**config.mk**
```make
export PLATFORM = asap7
export DESIGN_NAME = scan_index_gen
export DESIGN_NICKNAME = d
export VERILOG_FILES = /design/src/rtl/scan_index_gen.sv
export SDC_FILE = /design/constraint.sdc
export NUM_CORES = 1
export LEC_CHECK = 0
export BUFFER_PORTS_ARGS = -buffer_cell BUFx4_ASAP7_75t_R
export CAP_MARGIN = 5
export CORE_UTILIZATION = 50
export CORNER = TC
export DETAILED_ROUTE_END_ITERATION = 10
export GPL_ROUTABILITY_DRIVEN = 1
export GPL_TIMING_DRIVEN = 1
export PLACE_DENSITY = 0.82
export REMOVE_ABC_BUFFERS = 1
export SLEW_MARGIN = 20
export SYNTH_ARGS = -nofsm -noshare
export SYNTH_HDL_FRONTEND = slang
export SYNTH_SLANG_ARGS = --single-unit
```
**constraint.sdc**
```tcl
# times in ps, capacitances in fF
create_clock -name clk -period 330 [get_ports clk]
set_clock_uncertainty 10 [all_clocks]
set_input_delay 33 -clock clk [delete_from_list [all_inputs] [get_ports clk]]
set_output_delay 33 -clock clk [all_outputs]
set_load 5 [all_outputs]
```
**src/rtl/scan_index_gen.sv**
```systemverilog
// scan_index_gen: timed 0..IDX_MAX index for a 3-to-8 decoder select, with tick/wrap strobes
// Optional ping-pong mode is compiled in with the SCAN_PINGPONG_EN macro.
module scan_index_gen #(
  parameter int DIV = 25000000,
  parameter int IDX_MAX = 7
) (
  input  logic       clk,
  input  logic       rst,
  input  logic       en,
  input  logic       dir,
  input  logic       step,
  input  logic       load,
  input  logic [2:0] load_val,
  input  logic       mode_pp,
  output logic [2:0] idx,
  output logic       tick,
  output logic       wrap
);
  localparam int W = DIV > 1 ? $clog2(DIV) : 1;
  localparam logic [W-1:0] LAST = W'(DIV - 1);
  localparam logic [2:0] MX = 3'(IDX_MAX);
  typedef enum logic {IDLE, RUN} state_t;
  state_t state;
  logic [W-1:0] div_cnt;
  logic dn, rev, adv, at_end;
  logic [2:0] nidx;
`ifdef SCAN_PINGPONG_EN
  logic dir_r;
  assign rev = mode_pp;
  assign dn = mode_pp ? dir_r : dir;
`else
  logic unused_pp;
  assign unused_pp = mode_pp;
  assign rev = 1'b0;
  assign dn = dir;
`endif
  always_comb begin
    adv = state == RUN ? en && div_cnt == LAST : step;
    at_end = dn ? idx == 3'd0 : idx == MX;
    nidx = MX == 3'd0 ? 3'd0
         : !at_end ? (dn ? idx - 3'd1 : idx + 3'd1)
         : rev ? (dn ? 3'd1 : MX - 3'd1)
         : (dn ? MX : 3'd0);
  end
  always_ff @(posedge clk) begin
    if (rst) begin
      state <= IDLE;
      div_cnt <= '0;
      idx <= 3'd0;
      tick <= 1'b0;
      wrap <= 1'b0;
`ifdef SCAN_PINGPONG_EN
      dir_r <= 1'b0;
`endif
    end else begin
      tick <= 1'b0;
      wrap <= 1'b0;
      if (load) begin
        idx <= 32'(load_val) > IDX_MAX ? MX : load_val;
        div_cnt <= '0;
`ifdef SCAN_PINGPONG_EN
        dir_r <= dir;
`endif
      end else begin
        if (adv) begin
          idx <= nidx;
          tick <= 1'b1;
          wrap <= at_end;
        end
`ifdef SCAN_PINGPONG_EN
        if (!mode_pp)
          dir_r <= dir;
        else if (adv && at_end)
          dir_r <= ~dir_r;
`endif
        if (state == IDLE) begin
          div_cnt <= '0;
          if (en) state <= RUN;
        end else if (!en) begin
          state <= IDLE;
          div_cnt <= '0;
        end else begin
          div_cnt <= div_cnt == LAST ? '0 : div_cnt + 1'b1;
        end
      end
    end
  end
endmodule

```
======== After elaboration in Yosys (flattened, before gate mapping) ========
Cells that the tools add are included.
W data, S select, Z words.
operators by class
  add/subtract/negate cells ............... 3
  equal/unequal tests ..................... 2
  mux-type cells .......................... 9
  bitwise gates (word level) .............. 3
  reductions and logical operators ........ 6
operator list
  kind                     count
  $add A25 B1 Y25 const B  1
  $eq A25 B25 Y1 const B   1
  $mux W3                  5
  $reduce_or A5 Y1         1
  $mux W1                  4
  $add A3 B1 Y3 const B    1
  $eq A3 B3 Y1 const B     1
  $logic_not A3 Y1         1
  $not A1 Y1               3
  $reduce_or A3 Y1         1
  $sub A3 B1 Y3 const B    1
  $reduce_bool A2 Y1       1
  $reduce_or A2 Y1         1
  $logic_and A1 B1 Y1      1
word-level totals
  register bits ........................... 31
  input bits .............................. 10
  output and inout port bits .............. 5
  word-level logic and storage cells ...... 28

======== Logic depth before layout (Yosys ltp) ========
Gate-level depths: netlist of run 1.
  depth in word-level cells ............... 5
  mapped depth ............................ 7
  depth with buffers taken out ............ 5

======== Worst setup path after synthesis of run 1 ========
OpenSTA, ideal clock, no wires.
  kind .................................... register -> register
  start ................................... register div_cnt[0]
  end ..................................... register div_cnt[15]
  arrival time ............................ 299.0 ps
  data required time ...................... 302.8 ps
  slack ................................... 3.8 ps
  cell stages (with the launch flop) ...... 7
  buffers on the path ..................... 1
  clock period less this slack ............ 326.2 ps
  cell sequence ........................... DFFHQNx1 OR5x1 OR4x1 BUFx3 OR5x1 XNOR2x2 AND2x2
between the ends
  word-level cells in the longest chain between the ends .. 2
  elaborated cells on any way between the ends .. 3
  those cells by class .................... 1 x add/sub; 1 x eq/ne; 1 x reduce/logical
RTL lines
  element                                                                  line  RTL
  from (decl)                                                              24    logic [W-1:0] div_cnt;
  from (signal assigned)                                                   83    div_cnt <= div_cnt == LAST ? '0 : div_cnt + 1'b1;
  parallel branches: the longest is 2 deep, another holds $add A25 B1 Y25  --
Parallel ways; which one is timed is not known.
A chain may end at the register's enable or synchronous reset.

======== Worst setup path after layout of run 1 ========
  start ................................... register div_cnt[3]
  end ..................................... register div_cnt[15]
Same word-level chain as after synthesis.

==> summary.md, run 1 <==
| Metric | Value |
|---|---|
| Setup Buffers After CTS | 0 |
| Largest net degree at the start of global routing | 14 |
| Result of the run | finished clean |
| Unrepaired setup endpoints after global routing | false |
| Area delta synth->final | 15.06% |
| Largest cells by area after synthesis | DFFHQNx1_ASAP7_75t_R (39%), AND3x1_ASAP7_75t_R (5.6%), AND2x2_ASAP7_75t_R (5.3%), OAI21x1_ASAP7_75t_R (5.0%), INVx1_ASAP7_75t_R (4.5%) |
| Cell area after synthesis | between 20 and 25 µm² |
| Highest fanout seen on the critical path | 8 |
| Average wire length per cell after detail routing | 1.394 µm |
| Unique cell type count in the Yosys netlist | 25 |
| Worst R2R Start | div_cnt[3] |
| Worst r2r path cells | 5 |
| Pin slew with the least headroom to its limit | between 60 and 70 ps |
| DR vias | approximately 1600 |
| Launch point of the worst path | div_cnt[3] |
| Port-buffer cells | 13 |
| Global-route M3 utilization | about 12% |
| Min-Delay Path Class | input pin to register |
| Most common cell after layout, fill and taps aside | DFFHQNx1_ASAP7_75t_R |
| Category of the most critical setup path | register to register |
| Clock buffer count from CTS | 5 |
| GP Congestion | approximately 0.54 |
| Global-route total usage across every layer | 6.083% |
| Number of filler cells placed in the layout | roughly 250 |
| Row count | 25 |
| Setup total negative slack | 0 ps |
| Maximum clock insertion buffer count | 2 |
| Number of warnings issued by yosys | 1 |
| Crit path setup slack, layout | 14.03 ps |
| Leakage power summed over all cells | roughly 25 nW |
| DIE AREA | just under 80 µm² |
| Most used routing layer in global routing | M2 |
| Standard cell core area | about 46 µm² |
| Max cap viols | 0 |
| M4 capacity usage during global routing | 2.609% |
| Critical path startpoint category | register |
| Half-perimeter wire length of the detailed placement result | between 200 and 300 µm |
| Clock transition at path regs | roughly 27 ps |
| Setup violators final | 0 |
| Final number of hold-violating endpoints | 0 |
| Count of mapped cells out of synthesis | 178 |
| Min cycle time layout | ~320 ps |
| Clock tree from TritonCTS | done |
| Per-cell via count in the routed design | between 6 and 7 |
| Worst EP arrival | around 340 ps |
| Synthesis-stage register bit count | 31 |
| Number of instances on the worst hold path | 3 |
| Clock Sink Count | 31 |
| Most frequent cells in the layout | DFFHQNx1_ASAP7_75t_R (31), INVx1_ASAP7_75t_R (24), AND3x1_ASAP7_75t_R (15) |
| Power per unit of standard cell area | 6904 nW/µm² |
| Post-cts gate resize count | 0 |
| Detailed Routing Iterations Pass 1 | 2 |
| Via count of the first global-routing pass | roughly 1500 |
| Maximum clock frequency | roughly 3200 MHz |
| Number of placed I/O pins | 15 |
| Final max-slew violation count | 0 |
| Peak supply drop | ~1400 µV |
| Cell at the root of the clock tree | BUFx2_ASAP7_75t_R |
| Headroom to the max-slew limit | about four fifths |
| Final-layout worst hold slack | ~12 ps |
| Number of DRC markers in iteration 0 | 6 |
| Antenna cell count | 0 |
| FF-to-FF setup slack | between 10 and 15 ps |
| Start point of the worst min-delay path | en |
| GR Layer Usage M2 | about an eighth |
| Pre-CTS setup slack | approximately 14 ps |
| Horizontal die dimension | 8.830 µm |
| Effective utilization at floorplan | 50.79% |
| Yosys top cell by area | DFFHQNx1_ASAP7_75t_R |
| Worst reg2reg endpoint | div_cnt[15] |
| Worst path required time | ~360 ps |
| Total wire length | between 300 and 400 µm |
| Register area | ~9.0 µm² |
| Die boundary height | roughly 9 µm |
| Final layout net count | 212 |
| Area taken by multi-input logic gates | ~13 µm² |
| Sequential-to-total area share from yosys stat | between 30% and 40% |
| Post-route DRC violation count | 0 |
| Synthesized area per cell | ~0.13 µm² |
| Remaining antenna violation count after routing | 0 |
| Quantity of hold-fixing buffers added after cts | 0 |
| Share of final-layout standard cells stronger than drive strength 1 | 38.81% |
| First-pass GRT wire length | ~600 µm |
| Endpoint of the worst hold-timing path | div_cnt[5] |
| Fraction of the cycle the final worst path needs | between 90% and 100% |
| Critical path endpoint category | register |
| Fraction of post-synthesis cell area in the top cell type by area | ~39% |
| Grt ovf | 0 |
| Skew-Pair Late Insertion Delay | slightly below 50 ps |
| H-tree depth reported by CTS | 2 |
layout make-up:
type | instances | area share, %
Sequential cell | 31 | 33.68
Inverter | 24 | 3.911
Multi-Input combinational cell | 116 | 46.82
Timing Repair Buffer | 24 | 8.528
Clock buffer | 6 | 1.630
Tap cell | 50 | 5.432
synth_stat cells:
cell type,instances
AND3x1_ASAP7_75t_R,15
AND5x1_ASAP7_75t_R,3
NAND2x1_ASAP7_75t_R,5
OR4x1_ASAP7_75t_R,10
OA211x2_ASAP7_75t_R,9
OA31x2_ASAP7_75t_R,2
BUFx2_ASAP7_75t_R,4
OR3x1_ASAP7_75t_R,10
NOR2x1_ASAP7_75t_R,3
AND2x2_ASAP7_75t_R,14
INVx1_ASAP7_75t_R,24
NOR3x1_ASAP7_75t_R,3
AO31x2_ASAP7_75t_R,1
BUFx3_ASAP7_75t_R,1
OR5x1_ASAP7_75t_R,4
OA21x2_ASAP7_75t_R,5
BUFx6f_ASAP7_75t_R,2
AND4x1_ASAP7_75t_R,2
XNOR2x2_ASAP7_75t_R,6
XOR2x2_ASAP7_75t_R,4
AO21x1_ASAP7_75t_R,2
OR2x2_ASAP7_75t_R,7
DFFHQNx1_ASAP7_75t_R,31
OAI21x1_ASAP7_75t_R,10
AO221x1_ASAP7_75t_R,1
critical path: stages (launching register included):
cell	delay, ps
DFFHQNx1_ASAP7_75t_R	62
OR5x1_ASAP7_75t_R	54
OR4x1_ASAP7_75t_R	62
OR5x1_ASAP7_75t_R	64
XNOR2x2_ASAP7_75t_R	33
AND2x2_ASAP7_75t_R	19
how the worst max path moves through the flow:
stage | endpoint | slack [ps] | cells past startpoint
global placement | div_cnt[15] | 16 | 5
detailed placement | div_cnt[15] | 14 | 5
global route | div_cnt[15] | 2 | 5
floorplan | div_cnt[15] | -1 | 5
CTS | div_cnt[15] | 13 | 5
finish | div_cnt[15] | 14 | 5
through the flow:
stage	power (mW)	instances	instance area [µm²]	utilization [%]
global route	0.1904	251	26.84	58.44
CTS	0.1862	251	26.84	58.44
detailed placement	0.1381	245	26.40	57.49
floorplan	0.1315	171	22.66	-
global placement	0.1381	245	26.40	57.49
finish	0.1853	251	26.84	58.44
cells by family (layout without fill, tap and decap cells):
family	after synthesis	after routing	share of synthesized area (%)
xor+xnor	10	10	6.875
buf+inv	31	54	7.375
compound gates	30	30	15.94
flops	31	31	38.75
simple gates	76	76	31.06
flip-flops by register name (all words and copies together) (netlist names):
signal and cells:
tick 1, idx 3, state 1, wrap 1, div_cnt 25
report_power, final:
part / internal (mW) / total, mW / leakage (nW) / switching (mW)
registers: 0.112 / 0.114 / 6.81 / 0.00190
logic: 0.0113 / 0.0194 / 17.5 / 0.00811
clock network: 0.0184 / 0.0519 / 0.409 / 0.0335
metal layers:
layer  share of wire (%)  wire length (µm)  vias to the layer above
M1                     -                 -                      665
M2                    40               139                      843
M3                    50               174                       63
M4                   7.7                27                        9
M5                   2.0                 7                        0
M6                     0                 0                        0
M7                     0                 0                        -
(Power assumes the default switching activity.)
==> inputs of run 2 (changes only) <==
--- a/config.mk
+++ b/config.mk
@@ -14,6 +14,7 @@
 export GPL_TIMING_DRIVEN = 1
 export PLACE_DENSITY = 0.82
 export REMOVE_ABC_BUFFERS = 1
+export SETUP_SLACK_MARGIN = 50.0
 export SLEW_MARGIN = 20
 export SYNTH_ARGS = -nofsm -noshare
 export SYNTH_HDL_FRONTEND = slang
==> constraint.sdc (replaced) <==
# times in ps, capacitances in fF
create_clock -name clk -period 330 [get_ports clk]
set_clock_uncertainty 10 [all_clocks]
set_input_delay 33 -clock clk [delete_from_list [all_inputs] [get_ports clk]]
set_output_delay 33 -clock clk [all_outputs]
set_load 0.5 [all_outputs]
==> summary.md, run 2 (same netlist as run 1, synthesis figures left out) <==
| Metric | Value |
|---|---|
| Post-route DRC violation count | 0 |
| Via count of the first global-routing pass | between 1500 and 2000 |
| Headroom to the max-slew limit | between 70 and 80% |
| Leakage power summed over all cells | 27.29 nW |
| Final-layout worst hold slack | ~12 ps |
| Global-route total usage across every layer | under 10% |
| Min cycle time layout | 294.9 ps |
| Total wire length | 379 µm |
| Count of non-filler cells in the finished layout | between 200 and 300 |
| Horizontal die dimension | 8.830 µm |
| Quantity of hold-fixing buffers added after cts | 0 |
| Row count | 25 |
| Unrepaired setup endpoints after global routing | true |
| Effective utilization at floorplan | 50.79% |
| Half-perimeter wire length of the detailed placement result | roughly 270 µm |
| Cell at the root of the clock tree | BUFx2_ASAP7_75t_R |
| Clock buffer count from CTS | 5 |
| Largest reg by FF count | div_cnt |
| Critical path startpoint category | register |
| Remaining antenna violation count after routing | 0 |
| Crit path setup slack, layout | roughly 35 ps |
| Fraction of the cycle the final worst path needs | approximately 89% |
| DIE AREA | around 80 µm² |
| Final core utilization | just over 60% |
| Number of DRC markers in iteration 0 | 25 |
| Area delta synth->final | 20.31% |
| Number of filler cells placed in the layout | between 200 and 300 |
| Critical path endpoint category | register |
| Average wire length per cell after detail routing | ~1.5 µm |
| Grt ovf | 0 |
| DR vias | roughly 1600 |
| Final Instance Area | 28.07 µm² |
| H-tree depth reported by CTS | 2 |
| GP Congestion | around 0.54 |
| Number of flip-flops under the largest register name | 25 |
| Final layout net count | about 220 |
| Power per unit of standard cell area | 6547 nW/µm² |
| Per-cell via count in the routed design | 6.271 |
| Largest registers ranked by flip-flop count | div_cnt: 25 flops, idx: 3 flops |
| Category of the most critical setup path | register to register |
| Number of placed I/O pins | 15 |
| Skew-Pair Late Insertion Delay | slightly below 50 ps |
| Maximum clock insertion buffer count | 2 |
| Clock Sink Count | 31 |
| Final number of hold-violating endpoints | 0 |
| Clock transition at path regs | around 26 ps |
| Max cap viols | 0 |
| Pin slew with the least headroom to its limit | roughly 65 ps |
| Count of placed standard cells including taps | ~250 |
| Share of final-layout standard cells stronger than drive strength 1 | 41.83% |
| Antenna cell count | 0 |
| Port-buffer cells | 13 |
| Highest fanout seen on the critical path | 7 |
| Largest net degree at the start of global routing | 10 |
| Setup violators final | 0 |
| Most common cell after layout, fill and taps aside | DFFHQNx1_ASAP7_75t_R |
| Die boundary height | 8.830 µm |
| Post-Place Cell Area | ~26 µm² |
| Peak supply drop | ~1400 µV |
| Most frequent cells in the layout | DFFHQNx1_ASAP7_75t_R (31), INVx1_ASAP7_75t_R (24), AND3x1_ASAP7_75t_R (15), BUFx3_ASAP7_75t_R (15), BUFx4_ASAP7_75t_R (13) |
| Tot Pwr | about 0.18 mW |
| Final max-slew violation count | 0 |
| Setup total negative slack | 0 ps |
| Clock tree from TritonCTS | done |
| Worst EP arrival | between 300 and 400 ps |
| Min-Delay Path Class | input pin to register |
| Maximum clock frequency | 3391 MHz |
| Worst path required time | around 370 ps |
| Standard cell core area | between 40 and 50 µm² |
| Pre-CTS setup slack | between 10 and 15 ps |
| Detailed Routing Iterations Pass 1 | 2 |
| First-pass GRT wire length | approximately 640 µm |
| Result of the run | finished clean |
[run 2: changes by cell type in the layout (fill, tap and decap cells not counted)]
cell | previous run | this run
AND2x2_ASAP7_75t_R | 14 | 9
AND2x4_ASAP7_75t_R | 0 | 5
BUFx3_ASAP7_75t_R | 11 | 15
BUFx6f_ASAP7_75t_R | 0 | 2
AND5x1_ASAP7_75t_R | 3 | 2
AND5x2_ASAP7_75t_R | 0 | 1
OA21x2_ASAP7_75t_R | 5 | 6
OR4x1_ASAP7_75t_R | 10 | 9
OR4x2_ASAP7_75t_R | 0 | 1
[run 2: timing repair]
action                                  4_1_cts  5_1_grt
pin swaps                                    16        2
gates resized for setup                      10        0
endpoints found under the setup margin       28       26
gates cloned                                  1        0
setup buffers                                 5        1
[run 2: layout make-up]
type / instances / area [µm²] / area share (%)
repair buffers: 30 / 2.931 / 10.44
clock buffers: 6 / 0.4374 / 1.558
flip-flops and latches: 31 / 9.040 / 32.21
multi-input cells: 117 / 13.15 / 46.86
inverters: 24 / 1.050 / 3.740
well taps: 50 / 1.458 / 5.195
[run 2: worst paths after layout]
path / start / to / slack, ps / cells after the start
worst min-delay path: rst / tick / 12 / 3
worst max-delay path: div_cnt[19] / div_cnt[1] / 35 / 6
worst min register to register: div_cnt[4] / div_cnt[4] / 56 / 2
worst max register to register: div_cnt[19] / div_cnt[1] / 35 / 6
[run 2: worst max-delay path, stage by stage, from the launching register on]
cell                  delay, ps
DFFHQNx1_ASAP7_75t_R         57
OR4x1_ASAP7_75t_R            44
OR4x1_ASAP7_75t_R            40
OR5x1_ASAP7_75t_R            56
OA21x2_ASAP7_75t_R           39
BUFx6f_ASAP7_75t_R           26
AND2x4_ASAP7_75t_R           19
[run 2: layer usage]
layer  track usage, %  part of all wire (%)  up-vias  wire length (µm)
M1                  -                     -      681                 -
M2              13.27                    39      859               148
M3              13.26                    51       69               194
M4              2.716                   7.4        9                28
M5              1.953                   1.8        0                 7
M6                  0                     0        0                 0
M7                  0                     0        -                 0
[run 2: power breakdown]
group	internal, mW	total [mW]	leakage [nW]	switching [mW]
combinational	0.0115	0.0180	20.1	0.00646
clock	0.0184	0.0518	0.409	0.0333
sequential	0.112	0.114	6.81	0.00192
total	0.142	0.184	27.3	0.0417
==> inputs of run 3 (changes only) <==
--- a/config.mk
+++ b/config.mk
@@ -14,7 +14,6 @@
 export GPL_TIMING_DRIVEN = 1
 export PLACE_DENSITY = 0.82
 export REMOVE_ABC_BUFFERS = 1
-export SETUP_SLACK_MARGIN = 50.0
 export SLEW_MARGIN = 20
 export SYNTH_ARGS = -nofsm -noshare
 export SYNTH_HDL_FRONTEND = slang
==> constraint.sdc (replaced) <==
# times in ps, capacitances in fF
create_clock -name clk -period 240 [get_ports clk]
set_clock_uncertainty 10 [all_clocks]
set_input_delay 24 -clock clk [delete_from_list [all_inputs] [get_ports clk]]
set_output_delay 24 -clock clk [all_outputs]
set_load 0.5 [all_outputs]
==> summary.md, run 3 (same netlist as run 1, synthesis figures left out) <==
| Metric | Value |
|---|---|
| Worst R2R Start | div_cnt[3] |
| Headroom to the max-slew limit | approximately 84% |
| Most frequent cells in the layout | BUFx3_ASAP7_75t_R (59), DFFHQNx1_ASAP7_75t_R (31), INVx1_ASAP7_75t_R (24) |
| Buf+Inv Stages, Crit Path | 0 |
| First-pass GRT wire length | 819 µm |
| Endpoint of the worst hold-timing path | div_cnt[5] |
| Row count | 25 |
| Via count of the first global-routing pass | between 1500 and 2000 |
| Average wire length per cell after detail routing | 1.658 µm |
| Final layout net count | 266 |
| Pre-CTS setup slack | -61.27 ps |
| Most frequent CP cell | OR5x1_ASAP7_75t_R |
| Most common cell after layout, fill and taps aside | BUFx3_ASAP7_75t_R |
| Remaining antenna violation count after routing | 0 |
| GP Congestion | roughly 0.56 |
| Cell at the root of the clock tree | BUFx2_ASAP7_75t_R |
| Maximum clock frequency | 3395 MHz |
| Ordered list of cells on the worst path | OR5x1 > OR4x2 > OR5x1 > XNOR2x2 > AND2x2 |
| Number of instances on the worst hold path | 3 |
| Peak per-stage delay on the critical path | approximately 59 ps |
| Grt ovf | 0 |
| Number of DRC markers in iteration 0 | 22 |
| Number of filler cells placed in the layout | between 200 and 250 |
| Clock Sink Count | 31 |
| Start point of the worst min-delay path | en |
| Worst path required time | 272 ps |
| Unrepaired setup endpoints after global routing | true |
| Share of final-layout standard cells stronger than drive strength 1 | a little over half |
| Post-route DRC violation count | 0 |
| Min cycle time layout | between 200 and 300 ps |
| Horizontal die dimension | a little under 9 µm |
| Per-cell via count in the routed design | 6.394 |
| Number of placed I/O pins | 15 |
| Effective utilization at floorplan | approximately 50% |
| Port-buffer cells | 13 |
| Peak supply drop | between 2000 and 3000 µV |
| Cell with the largest stage delay on the worst path | DFFHQNx1_ASAP7_75t_R |
| Global-route total usage across every layer | under 10% |
| Final number of hold-violating endpoints | 0 |
| Kind of cell adding the most delay to the critical path | simple AND/OR/NAND/NOR gates |
| Min-Delay Path Class | input pin to register |
| FF-to-FF setup slack | -55 ps |
| Category of the most critical setup path | register to register |
| Total wire length | 509 µm |
| Number of flip-flops under the largest register name | 25 |
| Clock buffer count from CTS | 5 |
| DIE AREA | between 70 and 80 µm² |
| Half-perimeter wire length of the detailed placement result | between 300 and 400 µm |
| Tot Pwr | 0.2870 mW |
| Detailed Routing Iterations Pass 1 | 4 |
| Setup total negative slack | -1158 ps |
| Worst reg2reg endpoint | div_cnt[15] |
| Clock transition at path regs | 33 ps |
| Largest registers ranked by flip-flop count | div_cnt: 25 flops, idx: 3 flops |
| Largest reg by FF count | div_cnt |
| Critical path startpoint category | register |
| Failing checks | setup timing |
| Power per unit of standard cell area | between 8000 and 9000 nW/µm² |
| Final max-slew violation count | 0 |
| Area delta synth->final | 40.19% |
| Worst EP arrival | around 330 ps |
| Antenna cell count | 0 |
| Highest fanout seen on the critical path | 7 |
| Pin slew with the least headroom to its limit | a little over 50 ps |
| DR vias | about 2000 |
| Leakage power summed over all cells | ~37 nW |
| Result of the run | finished with violations |
| Max cap viols | 0 |
| Setup violators final | 29 |
| Crit path setup slack, layout | -54.59 ps |
| Fraction of the cycle the final worst path needs | 122.7% |
| Clock tree from TritonCTS | done |
| Die boundary height | between 8 and 9 µm |
| Worst r2r path cells | 5 |
| H-tree depth reported by CTS | 2 |
| Standard cell core area | about 46 µm² |
| Maximum clock insertion buffer count | 2 |
| Critical path endpoint category | register |
| Skew-Pair Late Insertion Delay | between 50 and 60 ps |
| Largest net degree at the start of global routing | 11 |
run 3: worst max-delay path by stage:
stage / cells past startpoint / end / startpoint / slack, ps
detailed placement: 5 / div_cnt[15] / div_cnt[4] / -61
global placement: 5 / div_cnt[15] / div_cnt[4] / -61
finish: 5 / div_cnt[15] / div_cnt[3] / -55
CTS: 5 / div_cnt[15] / div_cnt[0] / -54
global route: 5 / div_cnt[15] / div_cnt[0] / -58
floorplan: 5 / div_cnt[15] / div_cnt[0] / -91
run 3: metal layers:
metal	up-vias	global-route usage, %	share of wire (%)	routed length, µm
M1	776	-	-	-
M2	1042	16.59	34	174
M3	132	18.31	53	272
M4	13	3.355	11	54
M5	0	1.674	1.6	8
M6	0	0	0	0
M7	-	0	0	0
run 3: worst reg2reg max path: stages (launching register included):
cell and delay (ps):
DFFHQNx1_ASAP7_75t_R 59, OR5x1_ASAP7_75t_R 53, OR4x2_ASAP7_75t_R 54, OR5x1_ASAP7_75t_R 55, XNOR2x2_ASAP7_75t_R 34, AND2x2_ASAP7_75t_R 19
run 3: metrics by stage:
stage	hold slack, ps	utilization (%)	instances	instance area [µm²]
2_1_floorplan	31.23	-	171	22.66
3_3_place_gp	60.32	64.54	282	29.64
3_5_place_dp	59.36	64.54	282	29.64
4_1_cts	0.6224	69.40	300	31.87
5_1_grt	5.505	71.21	307	32.70
6_report	8.015	71.21	307	32.70
run 3: timing repair:
item / CTS / global route
setup buffers: 9 / 5
hold buffers: 0 / 2
setup endpoints to repair: 29 / 29
resized for setup: 7 / 6
endpoints found under the hold margin: 0 / 1
cloned: 1 / 0
pin swaps: 12 / 13
run 3: power by group:
part / switching (mW) / internal (mW) / leakage (nW)
Sequential: 0.00221 / 0.154 / 6.81
Combinational: 0.0101 / 0.0177 / 29.6
Clock: 0.0552 / 0.0477 / 0.861
Total: 0.0676 / 0.219 / 37.3
run 3: area by class of cell:
class | instances | area, µm² | area share, %
Multi-Input combinational cell | 117 | 13.33 | 40.75
Clock buffer | 7 | 0.6853 | 2.095
Tap cell | 50 | 1.458 | 4.458
Clock inverter | 1 | 0.07290 | 0.2229
Timing Repair Buffer | 77 | 7.071 | 21.62
Inverter | 24 | 1.050 | 3.210
Sequential cell | 31 | 9.040 | 27.64
